[config.mk]
export PLATFORM = ihp-sg13g2
export DESIGN_NAME = ram_fifo_ctrl
export DESIGN_NICKNAME = d
export VERILOG_FILES = /design/src/rtl/ram_fifo_ctrl.sv
export SDC_FILE = /design/constraint.sdc
export NUM_CORES = 1
export LEC_CHECK = 0
export BUFFER_PORTS_ARGS = -buffer_cell sg13g2_buf_2
export CORE_MARGIN = 20
export CORE_UTILIZATION = 64
export CTS_CLUSTER_DIAMETER = 60
export DETAILED_ROUTE_END_ITERATION = 8
export PLACE_DENSITY = 0.89
export SLEW_MARGIN = 20
export SYNTH_ARGS = -nofsm -noshare
export SYNTH_HDL_FRONTEND = slang
export SYNTH_SLANG_ARGS = --single-unit
[constraint.sdc]
create_clock -name clk -period 10 [get_ports clk]
set_input_delay 1 -clock clk [delete_from_list [all_inputs] [get_ports clk]]
set_output_delay 1 -clock clk [all_outputs]
set_load 0.005 [all_outputs]
[src/rtl/ram_fifo_ctrl.sv]
// Show-ahead stream FIFO built around an external simple dual-port RAM with a
// registered read port; a 2-entry output buffer hides the 1-cycle read latency.
module ram_fifo_ctrl #(
    parameter int DATA_WIDTH = 8,
    parameter int ADDR_WIDTH = 12
) (
    input  logic                  clk,
    input  logic                  reset_n,
    input  logic                  clear,
    input  logic [DATA_WIDTH-1:0] s_data,
    input  logic                  s_valid,
    output logic                  s_ready,
    output logic [DATA_WIDTH-1:0] m_data,
    output logic                  m_valid,
    input  logic                  m_ready,
    output logic [ADDR_WIDTH+1:0] level,
    output logic [ADDR_WIDTH-1:0] ram_addr_r,
    output logic [ADDR_WIDTH-1:0] ram_addr_w,
    output logic [DATA_WIDTH-1:0] ram_data_w,
    output logic                  ram_we,
    input  logic [DATA_WIDTH-1:0] ram_data_r
);

    localparam logic [ADDR_WIDTH:0] DEPTH = {1'b1, {ADDR_WIDTH{1'b0}}};

    logic [ADDR_WIDTH:0]   wptr, rptr, ram_count;
    logic [ADDR_WIDTH:0]   wptr_n, rptr_n, ram_count_n;
    logic                  rd_pending, pend_n;
    logic [1:0]            buf_count, cnt_n;
    logic [DATA_WIDTH-1:0] buf0, buf1, buf0_n, buf1_n;
    logic [ADDR_WIDTH+1:0] level_n;
    logic [2:0]            occ_after;
    logic                  s_fire, out_fire, issue;

    // Valid/ready: a word moves on a side exactly in the cycle where valid and
    // ready are both high at the clock edge; ready never depends on valid.
    assign ram_count = wptr - rptr;
    assign s_ready   = reset_n && !clear && (ram_count != DEPTH);
    assign s_fire    = s_valid && s_ready;

    assign ram_we     = s_fire;
    assign ram_addr_w = wptr[ADDR_WIDTH-1:0];
    assign ram_data_w = s_data;
    assign ram_addr_r = rptr[ADDR_WIDTH-1:0];

    assign m_valid  = (buf_count != 2'd0);
    assign m_data   = buf0;
    assign out_fire = m_valid && m_ready && !clear;

    // Only issue a RAM read when the word is guaranteed a buffer slot on return.
    assign occ_after = {1'b0, buf_count} + {2'b00, rd_pending} - {2'b00, out_fire};
    assign issue     = !clear && (ram_count != '0) && (occ_after < 3'd2);

    always_comb begin
        buf0_n = buf0;
        buf1_n = buf1;
        cnt_n  = buf_count;
        if (clear) begin
            buf0_n = '0;
            buf1_n = '0;
            cnt_n  = 2'd0;
        end else begin
            case ({out_fire, rd_pending})
                2'b10: begin
                    buf0_n = buf1;
                    cnt_n  = buf_count - 2'd1;
                end
                2'b01: begin
                    if (buf_count == 2'd0) buf0_n = ram_data_r;
                    else                   buf1_n = ram_data_r;
                    cnt_n = buf_count + 2'd1;
                end
                2'b11: begin
                    if (buf_count == 2'd1) begin
                        buf0_n = ram_data_r;
                    end else begin
                        buf0_n = buf1;
                        buf1_n = ram_data_r;
                    end
                end
                default: ;
            endcase
        end
    end

    always_comb begin
        wptr_n      = clear ? '0 : wptr + {{ADDR_WIDTH{1'b0}}, s_fire};
        rptr_n      = clear ? '0 : rptr + {{ADDR_WIDTH{1'b0}}, issue};
        pend_n      = issue;
        ram_count_n = wptr_n - rptr_n;
        level_n     = {1'b0, ram_count_n}
                    + {{(ADDR_WIDTH+1){1'b0}}, pend_n}
                    + {{ADDR_WIDTH{1'b0}}, cnt_n};
    end

    always_ff @(posedge clk or negedge reset_n) begin
        if (!reset_n) begin
            wptr       <= '0;
            rptr       <= '0;
            rd_pending <= 1'b0;
            buf_count  <= 2'd0;
            buf0       <= '0;
            buf1       <= '0;
            level      <= '0;
        end else begin
            wptr       <= wptr_n;
            rptr       <= rptr_n;
            rd_pending <= pend_n;
            buf_count  <= cnt_n;
            buf0       <= buf0_n;
            buf1       <= buf1_n;
            level      <= level_n;
        end
    end

endmodule

Yosys cells after proc, flatten, opt, wreduce, memory -nomap -nowiden
Index checks and enable logic that the tools add are counted.
{"block": "word_totals", "elab_cells": 53, "in_bits": 21, "regBits": 59, "output_inout_bits": 57}
{"block": "op_classes", "add_sub_neg": 10, "eq_ne": 8, "magnitude_cmp": 1, "n_mux": 12, "n_reduce_logical": 15}
{"operator": "8-bit two-way mux", "count": 6}
{"operator": "13-bit by 1-bit adder with 13-bit output", "count": 2}
{"operator": "13-bit two-way mux", "count": 2}
{"operator": "13-bit subtractor", "count": 2}
{"operator": "8-bit one-hot mux with 3 select lines", "count": 1}
{"operator": "8-bit one-hot mux with 2 select lines", "count": 1}
{"operator": "13-bit by 1-bit adder with 14-bit output", "count": 1}
{"operator": "14-bit by 2-bit adder with 14-bit output", "count": 1}
{"operator": "13-bit inequality test (second input constant)", "count": 1}
{"operator": "13-bit nonzero test", "count": 1}
{"operator": "3-bit inequality test (second input constant)", "count": 3}
{"operator": "1-bit logical AND", "count": 7}
{"operator": "2-bit by 1-bit == test with 1-bit output (second input constant)", "count": 2}
{"operator": "2-bit == test (second input constant)", "count": 2}
{"operator": "2-bit one-hot mux with 2 select lines", "count": 1}
{"operator": "4-bit nonzero test", "count": 1}
{"operator": "2-bit by 1-bit adder with 3-bit output", "count": 1}
{"operator": "3-bit by 2-bit < comparator with 1-bit output (second input constant)", "count": 1}
{"operator": "3-bit AND reduction", "count": 1}
{"operator": "3-bit nonzero test", "count": 1}
{"operator": "3-bit by 1-bit subtractor with 3-bit output", "count": 1}
{"operator": "2-bit by 1-bit adder with 2-bit output (second input constant)", "count": 1}
{"operator": "2-bit logical NOT", "count": 1}
{"operator": "2-bit two-way mux", "count": 1}
{"operator": "other kinds (4)", "count": 4}

Logic depth before layout (Yosys ltp)
Gate-level depths: netlist of the first run.
{"block": "logic_depth", "ltp_word": 11, "ltp_mapped": 24}

Least setup slack after synthesis of the first run
OpenSTA, ideal clock, no wires.
{"block": "synth_path", "path_type": "input to register", "startpoint": "in m_ready", "endpoint": "reg level[12]", "slack_ps": 6643, "required_time_ps": 9874, "arrival_ps": 3231, "cell_stages": 16, "path_cell_list": "inv_1 o21ai_1 a21oi_1 nor3_1 nand4_1 nor4_1 nand3_1 xnor2_1 nand2b_1 a21oi_1 a21oi_1 or3_1 o21ai_1 nand3b_1 nor3_1 xnor2_1"}
{"block": "synth_between", "elab_chain_len": 10, "word_cells_on_any_way": 14, "cone_classes": "add/sub (5); order compare (1); eq/ne (2); mux (3); reduce/logical (3)"}
{"element": "start, declared", "line_no": "15", "source": "input logic m_ready,"}
{"element": "1-bit logical AND (*) (2 in a row)", "line_no": "48", "source": "assign out_fire = m_valid && m_ready && !clear;"}
{"element": "3-bit by 1-bit subtractor with 3-bit output", "line_no": "51", "source": "assign occ_after = {1'b0, buf_count} + {2'b00, rd_pending} - {2'b00, out_fire};"}
{"element": "3-bit by 2-bit < comparator with 1-bit output", "line_no": "52", "source": "assign issue = !clear && (ram_count != '0) && (occ_after < 3'd2);"}
{"element": "1-bit logical AND", "line_no": "52"}
{"element": "13-bit by 1-bit adder with 13-bit output", "line_no": "88", "source": "rptr_n = clear ? '0 : rptr + {{ADDR_WIDTH{1'b0}}, issue};"}
{"element": "13-bit two-way mux", "line_no": "88"}
{"element": "13-bit subtractor", "line_no": "90", "source": "ram_count_n = wptr_n - rptr_n;"}
{"element": "13-bit by 1-bit adder with 14-bit output", "line_no": "92", "source": "+ {{(ADDR_WIDTH+1){1'b0}}, pend_n}"}
{"element": "14-bit by 2-bit adder with 14-bit output (*)", "line_no": "93", "source": "+ {{ADDR_WIDTH{1'b0}}, cnt_n};"}
{"element": "via level_n[12]", "line_no": "31", "source": "logic [ADDR_WIDTH+1:0] level_n;"}
{"element": "end signal, assigned", "line_no": "112", "source": "level <= level_n;"}
{"element": "end, declared", "line_no": "16", "source": "output logic [ADDR_WIDTH+1:0] level,"}
The timed path passes the listed nets; every way through them passes the cells marked *.
A chain may end at the register's enable or synchronous reset.

Worst setup path in the final report of the first run
{"block": "layout_path", "startpoint": "reg rptr[3]", "endpoint": "reg level[12]"}
{"block": "layout_between", "elab_chain_len": 9, "word_cells_on_any_way": 14, "cone_classes": "add/sub (6); eq/ne (1); mux (2); reduce/logical (5)"}
{"element": "start, declared", "line_no": "26", "source": "logic [ADDR_WIDTH:0] wptr, rptr, ram_count;"}
{"element": "start signal, assigned", "line_no": "107", "source": "rptr <= rptr_n;"}
{"element": "13-bit subtractor", "line_no": "37", "source": "assign ram_count = wptr - rptr;"}
{"element": "13-bit inequality test or 13-bit nonzero test (tied branches)", "line_no": "38, 52"}
{"element": "1-bit logical AND, on equally long branches", "line_no": "38, 52"}
{"element": "1-bit logical AND, on equally long branches", "line_no": "39, 52"}
{"element": "13-bit by 1-bit adder with 13-bit output, on equally long branches", "line_no": "87, 88"}
{"element": "13-bit two-way mux, on equally long branches", "line_no": "87, 88"}
{"element": "13-bit subtractor", "line_no": "90"}
{"element": "13-bit by 1-bit adder with 14-bit output (*)", "line_no": "92"}
{"element": "14-bit by 2-bit adder with 14-bit output (*)", "line_no": "93"}
{"element": "via level_n[12]", "line_no": "31"}
Marks and branches as above.

==> results of run 1 <==
-- metrics by stage --
stage / util (%) / area, um2
2_1_floorplan: - / 8760
3_3_place_gp: 67.0 / 8870
3_5_place_dp: 67.0 / 8870
4_1_cts: 70.2 / 9280
5_1_grt: 70.2 / 9280
6_report: 70.2 / 9280
-- registers in the layout (all words and copies together), names as in the netlist --
register,flops
buf1,8
buf_count,2
rd_pending,1
wptr,13
rptr,13
level,14
m_data,8
-- how the worst min path moves through the flow --
stage / startpoint / to / slack (ns) / cells after the start
2_1_floorplan: buf1[0]$_DFFE_PN0P_ / buf1[0]$_DFFE_PN0P_ / 0.28 / 2
3_3_place_gp: buf1[1]$_DFFE_PN0P_ / buf1[1]$_DFFE_PN0P_ / 0.29 / 2
3_5_place_dp: buf1[4]$_DFFE_PN0P_ / buf1[4]$_DFFE_PN0P_ / 0.30 / 2
4_1_cts: buf1[4]$_DFFE_PN0P_ / buf1[4]$_DFFE_PN0P_ / 0.31 / 2
5_1_grt: buf1[7]$_DFFE_PN0P_ / buf1[7]$_DFFE_PN0P_ / 0.32 / 2
6_report: buf1[4]$_DFFE_PN0P_ / buf1[4]$_DFFE_PN0P_ / 0.30 / 2
-- kinds of logic after synthesis --
| family | synth area share, % |
|---|---|
| AOI/OAI and AO/OA | 11.9 |
| and+or+nand+nor | 31.7 |
| DFF | 33.0 |
| xor gates and xnor gates | 9.78 |
| muxes | 3.54 |
| buffers and inverters | 10.0 |
-- final cells by class --
cell class / count / share of cell area [%]
clock buffers: 17 / 4.22
flip-flops and latches: 59 / 31.1
clock inverters: 5 / 0.293
multi-input cells: 476 / 53.7
inverters: 37 / 2.17
repair buffers: 93 / 8.46
-- synthesized netlist by cell type, types with 10 or more instances --
library cell and count:
xnor2_1 42, a21oi_1 39, nand4_1 13, and2_1 22
inv_1 37, o21ai_1 36, a22oi_1 12, nor2_1 60
or2_1 10, mux2_1 15, nor3_1 19, nand2_1 67
and3_1 14, dfrbpq_1 59, buf_2 11, xor2_1 17
nand3_1 12, nor2b_1 10, buf_1 50, nand2b_1 29
-- per-layer routing --
| layer | wire length, um | vias to the layer above |
|---|---|---|
| Metal1 | - | 2266 |
| Metal2 | 8910 | 2073 |
| Metal3 | 7120 | 249 |
| Metal4 | 1310 | 0 |
| Metal5 | 0 | - |
-- where the power goes --
group          switching, mW  internal (mW)
Combinational          0.166          0.129
Clock                 0.0714          0.122
Sequential           0.00949          0.372
-- worst max-delay path, stage by stage, from the launching register on --
cell and delay [ns]:
dfrbpq_1 0.26, xnor2_1 0.23, nand4_1 0.17, a221oi_1 0.39
a221oi_1 0.16, o21ai_1 0.29, buf_1 0.20, buf_1 0.16
a21oi_1 0.11, nor4_2 0.20, nand2b_1 0.16, and2_1 0.12
xnor2_1 0.09, nand2_1 0.11, or2_1 0.18, nand3b_1 0.34
nor3_2 0.30, nand3b_1 0.19, nor3_1 0.15, xnor2_1 0.12
==> impl_metrics.csv, run 1 <==
group,metric,value,unit
status,outcome,"complete, but fails checks",
status,violations,"fanout limit",
routing,wirelength,17300,um
setup_path,arrival,4.25,ns
synth,seq_area_frac_synth,33.0,%
floorplan,core_area,13200,um2
setup_path,ff2ff_path_depth,19,
synth,yosys.area.top_type,"dfrbpq_1",
routing,drt-pass1-iter-count,5,
setup_path,cp-endpoint,"level[12]$_DFF_PN0_",
clocking,cts_made_buffers,17,
global_routing,grt_pass1_vias,4382,
routing,num_vias,4588,
cells_and_area,seq_area,2890,um2
floorplan,dieHeight,157,um
synth,netlist_top_cells_area,"dfrbpq_1 (33%), xnor2_1 (7.0%), nand2_1 (5.6%), nor2_1 (5.0%), buf_1 (4.1%)",
floorplan,rows,30,
setup_path,r2r-end,"level[12]$_DFF_PN0_",
clocking,clk_path_buf_depth,2,
synth,ys_types,37,
cells_and_area,antenna_cells,0,
clocking,cts_tree,"built",
clocking,root_buffer,"buf_4",
synth,synth_flop_cell,"dfrbpq_1",
cells_and_area,final_common_cell,"nand2_1",
timing,worst_hold_slack,0.303,ns
floorplan,die_w,157,um
timing,finClkSkew,0.00895,ns
place,dp_cells,665,
timing,setup_violations,0,
clocking,cts_max_level,4,
setup_path,r2r_slack,5.95,ns
clocking,postCtsHoldBufs,0,
clocking,clk_pin_slew,0.03,ns
routing,via_per_inst,6.68,
global_routing,grt_util_metal4,0.604,%
cells_and_area,syn2layout_area_growth,6.01,%
timing,slew_viol_final,0,
job,drv_cap,0,
synth,yosys_warnings,1,
cells_and_area,multi_input_area,4990,um2
cells_and_area,layout_common_cells,"nand2_1 (67), buf_2 (61), nor2_1 (60), dfrbpq_1 (59)",
routing,wl_per_cell,25.2,um
timing,final.setup.tns,0,ns
synth,synth.net_count,663,
synth,synth_top_area_share,33.0,%
place,pre_cts_ws,6.02,ns
power_and_ir_drop,power_density,93.7,nW/um2
global_routing,antenna_found_initial,0,
clocking,clk_latency,0.34,ns
timing,post-route-period-util,40.5,%
floorplan,initial_core_util,66.2,%
setup_path,rr_startpoint,"rptr[3]$_DFF_PN0_",
setup_path,crit_type,"flip-flop to flip-flop",
setup_path,cp-end-kind,"flip-flop",
floorplan,die_area,24600,um2
power_and_ir_drop,power.total,0.870,mW
clocking,cts_setup_buffers,0,
place,hpwl,13700,um
synth,synth_area,8760,um2
routing,drc,0,
routing,drtIter0Drc,350,
synth,synthCells,642,
global_routing,overflow,0,
synth,ys_ff_latch,59,
global_routing,grt_pass1_wl,27800,um
clocking,cts_sinks,59,
min_path,hold_class,"flip-flop to flip-flop",
timing,slew_headroom,79.6,%
global_routing,gr-usage-metal3,14.2,%
timing,period_minus_slack,4.05,ns
floorplan,ioPinCount,78,
power_and_ir_drop,p_leak,300,nW
timing,fin_ws,5.95,ns
floorplan,tap-cell-count,0,
timing,tightest_slew,0.511,ns
setup_path,cp-startpoint,"rptr[3]$_DFF_PN0_",
setup_path,path_max_fanout,7,
place,place_congestion,0.497,
cells_and_area,final_cells,687,
setup_path,worst_ep_required_time,10.21,ns
setup_path,cp-start-kind,"flip-flop",
place,portBuffers,61,
global_routing,grt_usage,9.74,%
timing,rsz0062_at_grt,"false",
cells_and_area,fillerInstances,643,
global_routing,grt_max_degree,17,
global_routing,metal2_usage,25.6,%
global_routing,grt.busiest_layer,"Metal2",
synth,synth_area_per_cell,13.6,um2
timing,fmax,0.247,GHz
timing,hold_viol,0,
clocking,cts_resized,0,
cells_and_area,drive_gt1_share,13.8,%
power_and_ir_drop,peakVddDrop,0.00157,V
cells_and_area,nets,705,
timing,drv_fanout,1,
routing,ant_nets,0,
No activity file was read; power rests on OpenSTA's default activity.
==> run 2, diff against run 1 <==
--- a/config.mk
+++ b/config.mk
@@ -7,10 +7,10 @@
 export LEC_CHECK = 0
 export BUFFER_PORTS_ARGS = -buffer_cell sg13g2_buf_2
 export CORE_MARGIN = 20
-export CORE_UTILIZATION = 64
+export CORE_UTILIZATION = 59
 export CTS_CLUSTER_DIAMETER = 60
 export DETAILED_ROUTE_END_ITERATION = 8
-export PLACE_DENSITY = 0.89
+export PLACE_DENSITY = 0.82
 export SLEW_MARGIN = 20
 export SYNTH_ARGS = -nofsm -noshare
 export SYNTH_HDL_FRONTEND = slang
==> constraint.sdc (replaced) <==
create_clock -name clk -period 3.85 [get_ports clk]
set_input_delay 0.385 -clock clk [delete_from_list [all_inputs] [get_ports clk]]
set_output_delay 0.385 -clock clk [all_outputs]
set_load 0.005 [all_outputs]
==> run 2 against run 1 <==
Net effect:
- the run still ends with fanout limit unresolved
- final cell count is 3.3% higher
- sequential cell count stayed put
- via count is 4.1% higher
- cell area is 2.1% higher
- wire length is 1.3% higher
- fmax is 10% higher
- count of clock-buffer cells in the layout stayed put
- combinational power grew to 2.7 times the previous value
- largest power group unchanged
==> impl_metrics.csv, run 2 (synthesized netlist as in run 1, its figures left out) <==
group,metric,value,unit
routing,wl_metal2,9120,um
cells_and_area,layout_common_cells,"buf_2 (67), nand2_1 (66), nor2_1 (60), dfrbpq_1 (59), buf_1 (49)",
timing,slew_headroom,78.3,%
routing,wl_per_cell,24.7,um
setup_path,arrival,3.89,ns
cells_and_area,antenna_cells,0,
routing,dr_wl_metal3,7190,um
global_routing,grt_pass1_wl,27600,um
floorplan,die_area,26200,um2
timing,post-route-period-util,95.5,%
place,postPlaceCellArea,8900,um2
clocking,cts_tree,"built",
timing,rsz0062_at_grt,"true",
place,portBuffers,61,
cells_and_area,final_cells,710,
cells_and_area,drive_gt1_share,14.8,%
floorplan,rows,31,
timing,fmax,0.272,GHz
global_routing,grt_pass1_vias,4375,
cells_and_area,nets,728,
cells_and_area,fillerInstances,731,
cells_and_area,final_common_cell,"buf_2",
power_and_ir_drop,power_density,243,nW/um2
timing,tightest_slew,0.545,ns
place,dp_cells,669,
status,violations,"fanout limit",
setup_path,cp_top_family,"compound AO/OA/AOI/OAI gates",
timing,slew_viol_final,0,
routing,ant_nets,0,
power_and_ir_drop,peakVddDrop,0.00621,V
clocking,clk_latency,0.34,ns
setup_path,crit_type,"flip-flop to flip-flop",
routing,drt-pass1-iter-count,4,
setup_path,r2r_slack,0.17,ns
routing,num_vias,4777,
clocking,cts_sinks,59,
routing,drc,0,
clocking,cts_max_level,4,
global_routing,overflow,0,
power_and_ir_drop,p_leak,348,nW
setup_path,cp-end-kind,"flip-flop",
floorplan,dieHeight,162,um
setup_path,path_max_fanout,8,
clocking,clk_pin_slew,0.03,ns
cells_and_area,syn2layout_area_growth,8.25,%
floorplan,ioPinCount,78,
routing,drtIter0Drc,439,
cells_and_area,largest_reg_flops,14,
setup_path,critPathBufInv,4,
routing,wl_metal4,1230,um
timing,period_minus_slack,3.68,ns
cells_and_area,final_cell_area,9480,um2
setup_path,worst_ep_required_time,4.07,ns
place,hpwl,13500,um
clocking,cts_made_buffers,17,
floorplan,initial_core_util,61.5,%
timing,setup_violations,0,
global_routing,grt_max_degree,17,
setup_path,crit_chain,"nor2b_2 > nor3_1 > a221oi_1 > nand2_1 > mux2_1 > nor4_2 > buf_1 > buf_1 > o21ai_1 > nor4_2 > a22oi_1 > o21ai_1 > a21oi_2 > o21ai_1 > buf_1 > nand2_1 > xor2_1 > nor3_2 > buf_1 > o21ai_1 > a21o_1 > a21oi_1 > or2_1",
cells_and_area,biggestRegsByFlops,"level x14, rptr x13, wptr x13",
routing,wirelength,17600,um
place,place_congestion,0.504,
floorplan,core_area,14200,um2
timing,hold_viol,0,
timing,drv_fanout,1,
global_routing,antenna_found_initial,0,
clocking,postCtsHoldBufs,0,
routing,via_per_inst,6.73,
clocking,clk_path_buf_depth,2,
setup_path,crit_slowest_cell,"a221oi_1",
floorplan,die_w,162,um
global_routing,grt_usage,9.03,%
clocking,root_buffer,"buf_4",
cells_and_area,regMostFlops,"level",
job,drv_cap,0,
setup_path,cp-start-kind,"flip-flop",
status,outcome,"complete, but fails checks",
timing,finClkSkew,0.00715,ns
floorplan,tap-cell-count,0,
min_path,hold_class,"input port to flip-flop",
setup_path,slowest_delay,0.29,ns
-- run 2: layer usage --
| metal | up-vias | part of all wire [%] | global-route usage [%] |
|---|---|---|---|
| Metal2 | 2213 | 52 | 24.4 |
| Metal4 | 6 | 7.0 | 0.0699 |
| Metal1 | 2307 | - | - |
| Metal5 | - | 0.13 | 0 |
| Metal3 | 251 | 41 | 13.1 |
-- run 2: path summary, 6_finish.rpt --
kind                                     startpoint                    end  depth (start not counted)
worst max register to register    rptr[6]$_DFF_PN0_     level[9]$_DFF_PN0_                         23
max in group asynchronous                   reset_n      rptr[8]$_DFF_PN0_                          6
min in group asynchronous                   reset_n  m_data[4]$_DFFE_PN0P_                          1
worst min-delay path                  ram_data_r[0]    buf1[0]$_DFFE_PN0P_                          3
worst min register to register  buf1[5]$_DFFE_PN0P_    buf1[5]$_DFFE_PN0P_                          2
worst max-delay path              rptr[6]$_DFF_PN0_     level[9]$_DFF_PN0_                         23
-- run 2: report_power, final --
part,switching [mW],internal (mW)
Sequential,0.0292,0.966
Clock,0.192,0.317
Combinational,0.437,0.368
Total,0.658,1.65
-- run 2: cell type report --
class                           count  area, um2  share of cell area [%]
Clock buffer                       17        392                    4.13
Timing Repair Buffer              116        963                    10.2
Clock inverter                      5       27.2                   0.287
Sequential cell                    59       2890                    30.5
Inverter                           37        201                    2.12
Multi-Input combinational cell    476       5010                    52.8
-- run 2: timing repair --
item	4_1_cts	5_1_grt
setup endpoints to repair	0	6
setup buffers	0	19
resized for setup	0	5
-- run 2: worst reg2reg max path, delay by kind of cell (launching register included) --
| family | cells | stage delay (ns) |
|---|---|---|
| AND/OR/NAND/NOR | 8 | 1.11 |
| XOR/XNOR | 1 | 0.15 |
| buffers and inverters | 4 | 0.59 |
| AO/OA/AOI/OAI | 9 | 1.28 |
| flip-flops | 1 | 0.27 |
| multiplexers | 1 | 0.15 |
-- run 2: per-stage QoR --
| step | hold WS (ns) | utilization (%) | setup TNS (ns) | power, mW | setup WS [ns] |
|---|---|---|---|---|---|
| final | 0.236 | 66.6 | 0 | 2.31 | 0.174 |
| after floorplan | 0.278 | - | 0 | 1.59 | 0.693 |
| after global routing | 0.214 | 66.6 | -0.222 | 2.42 | -0.0795 |
| after detailed placement | 0.298 | 62.5 | 0 | 1.75 | 0.0882 |
| after CTS | 0.217 | 65.5 | 0 | 2.27 | 0.0570 |
| after global placement | 0.287 | 62.5 | 0 | 1.73 | 0.267 |
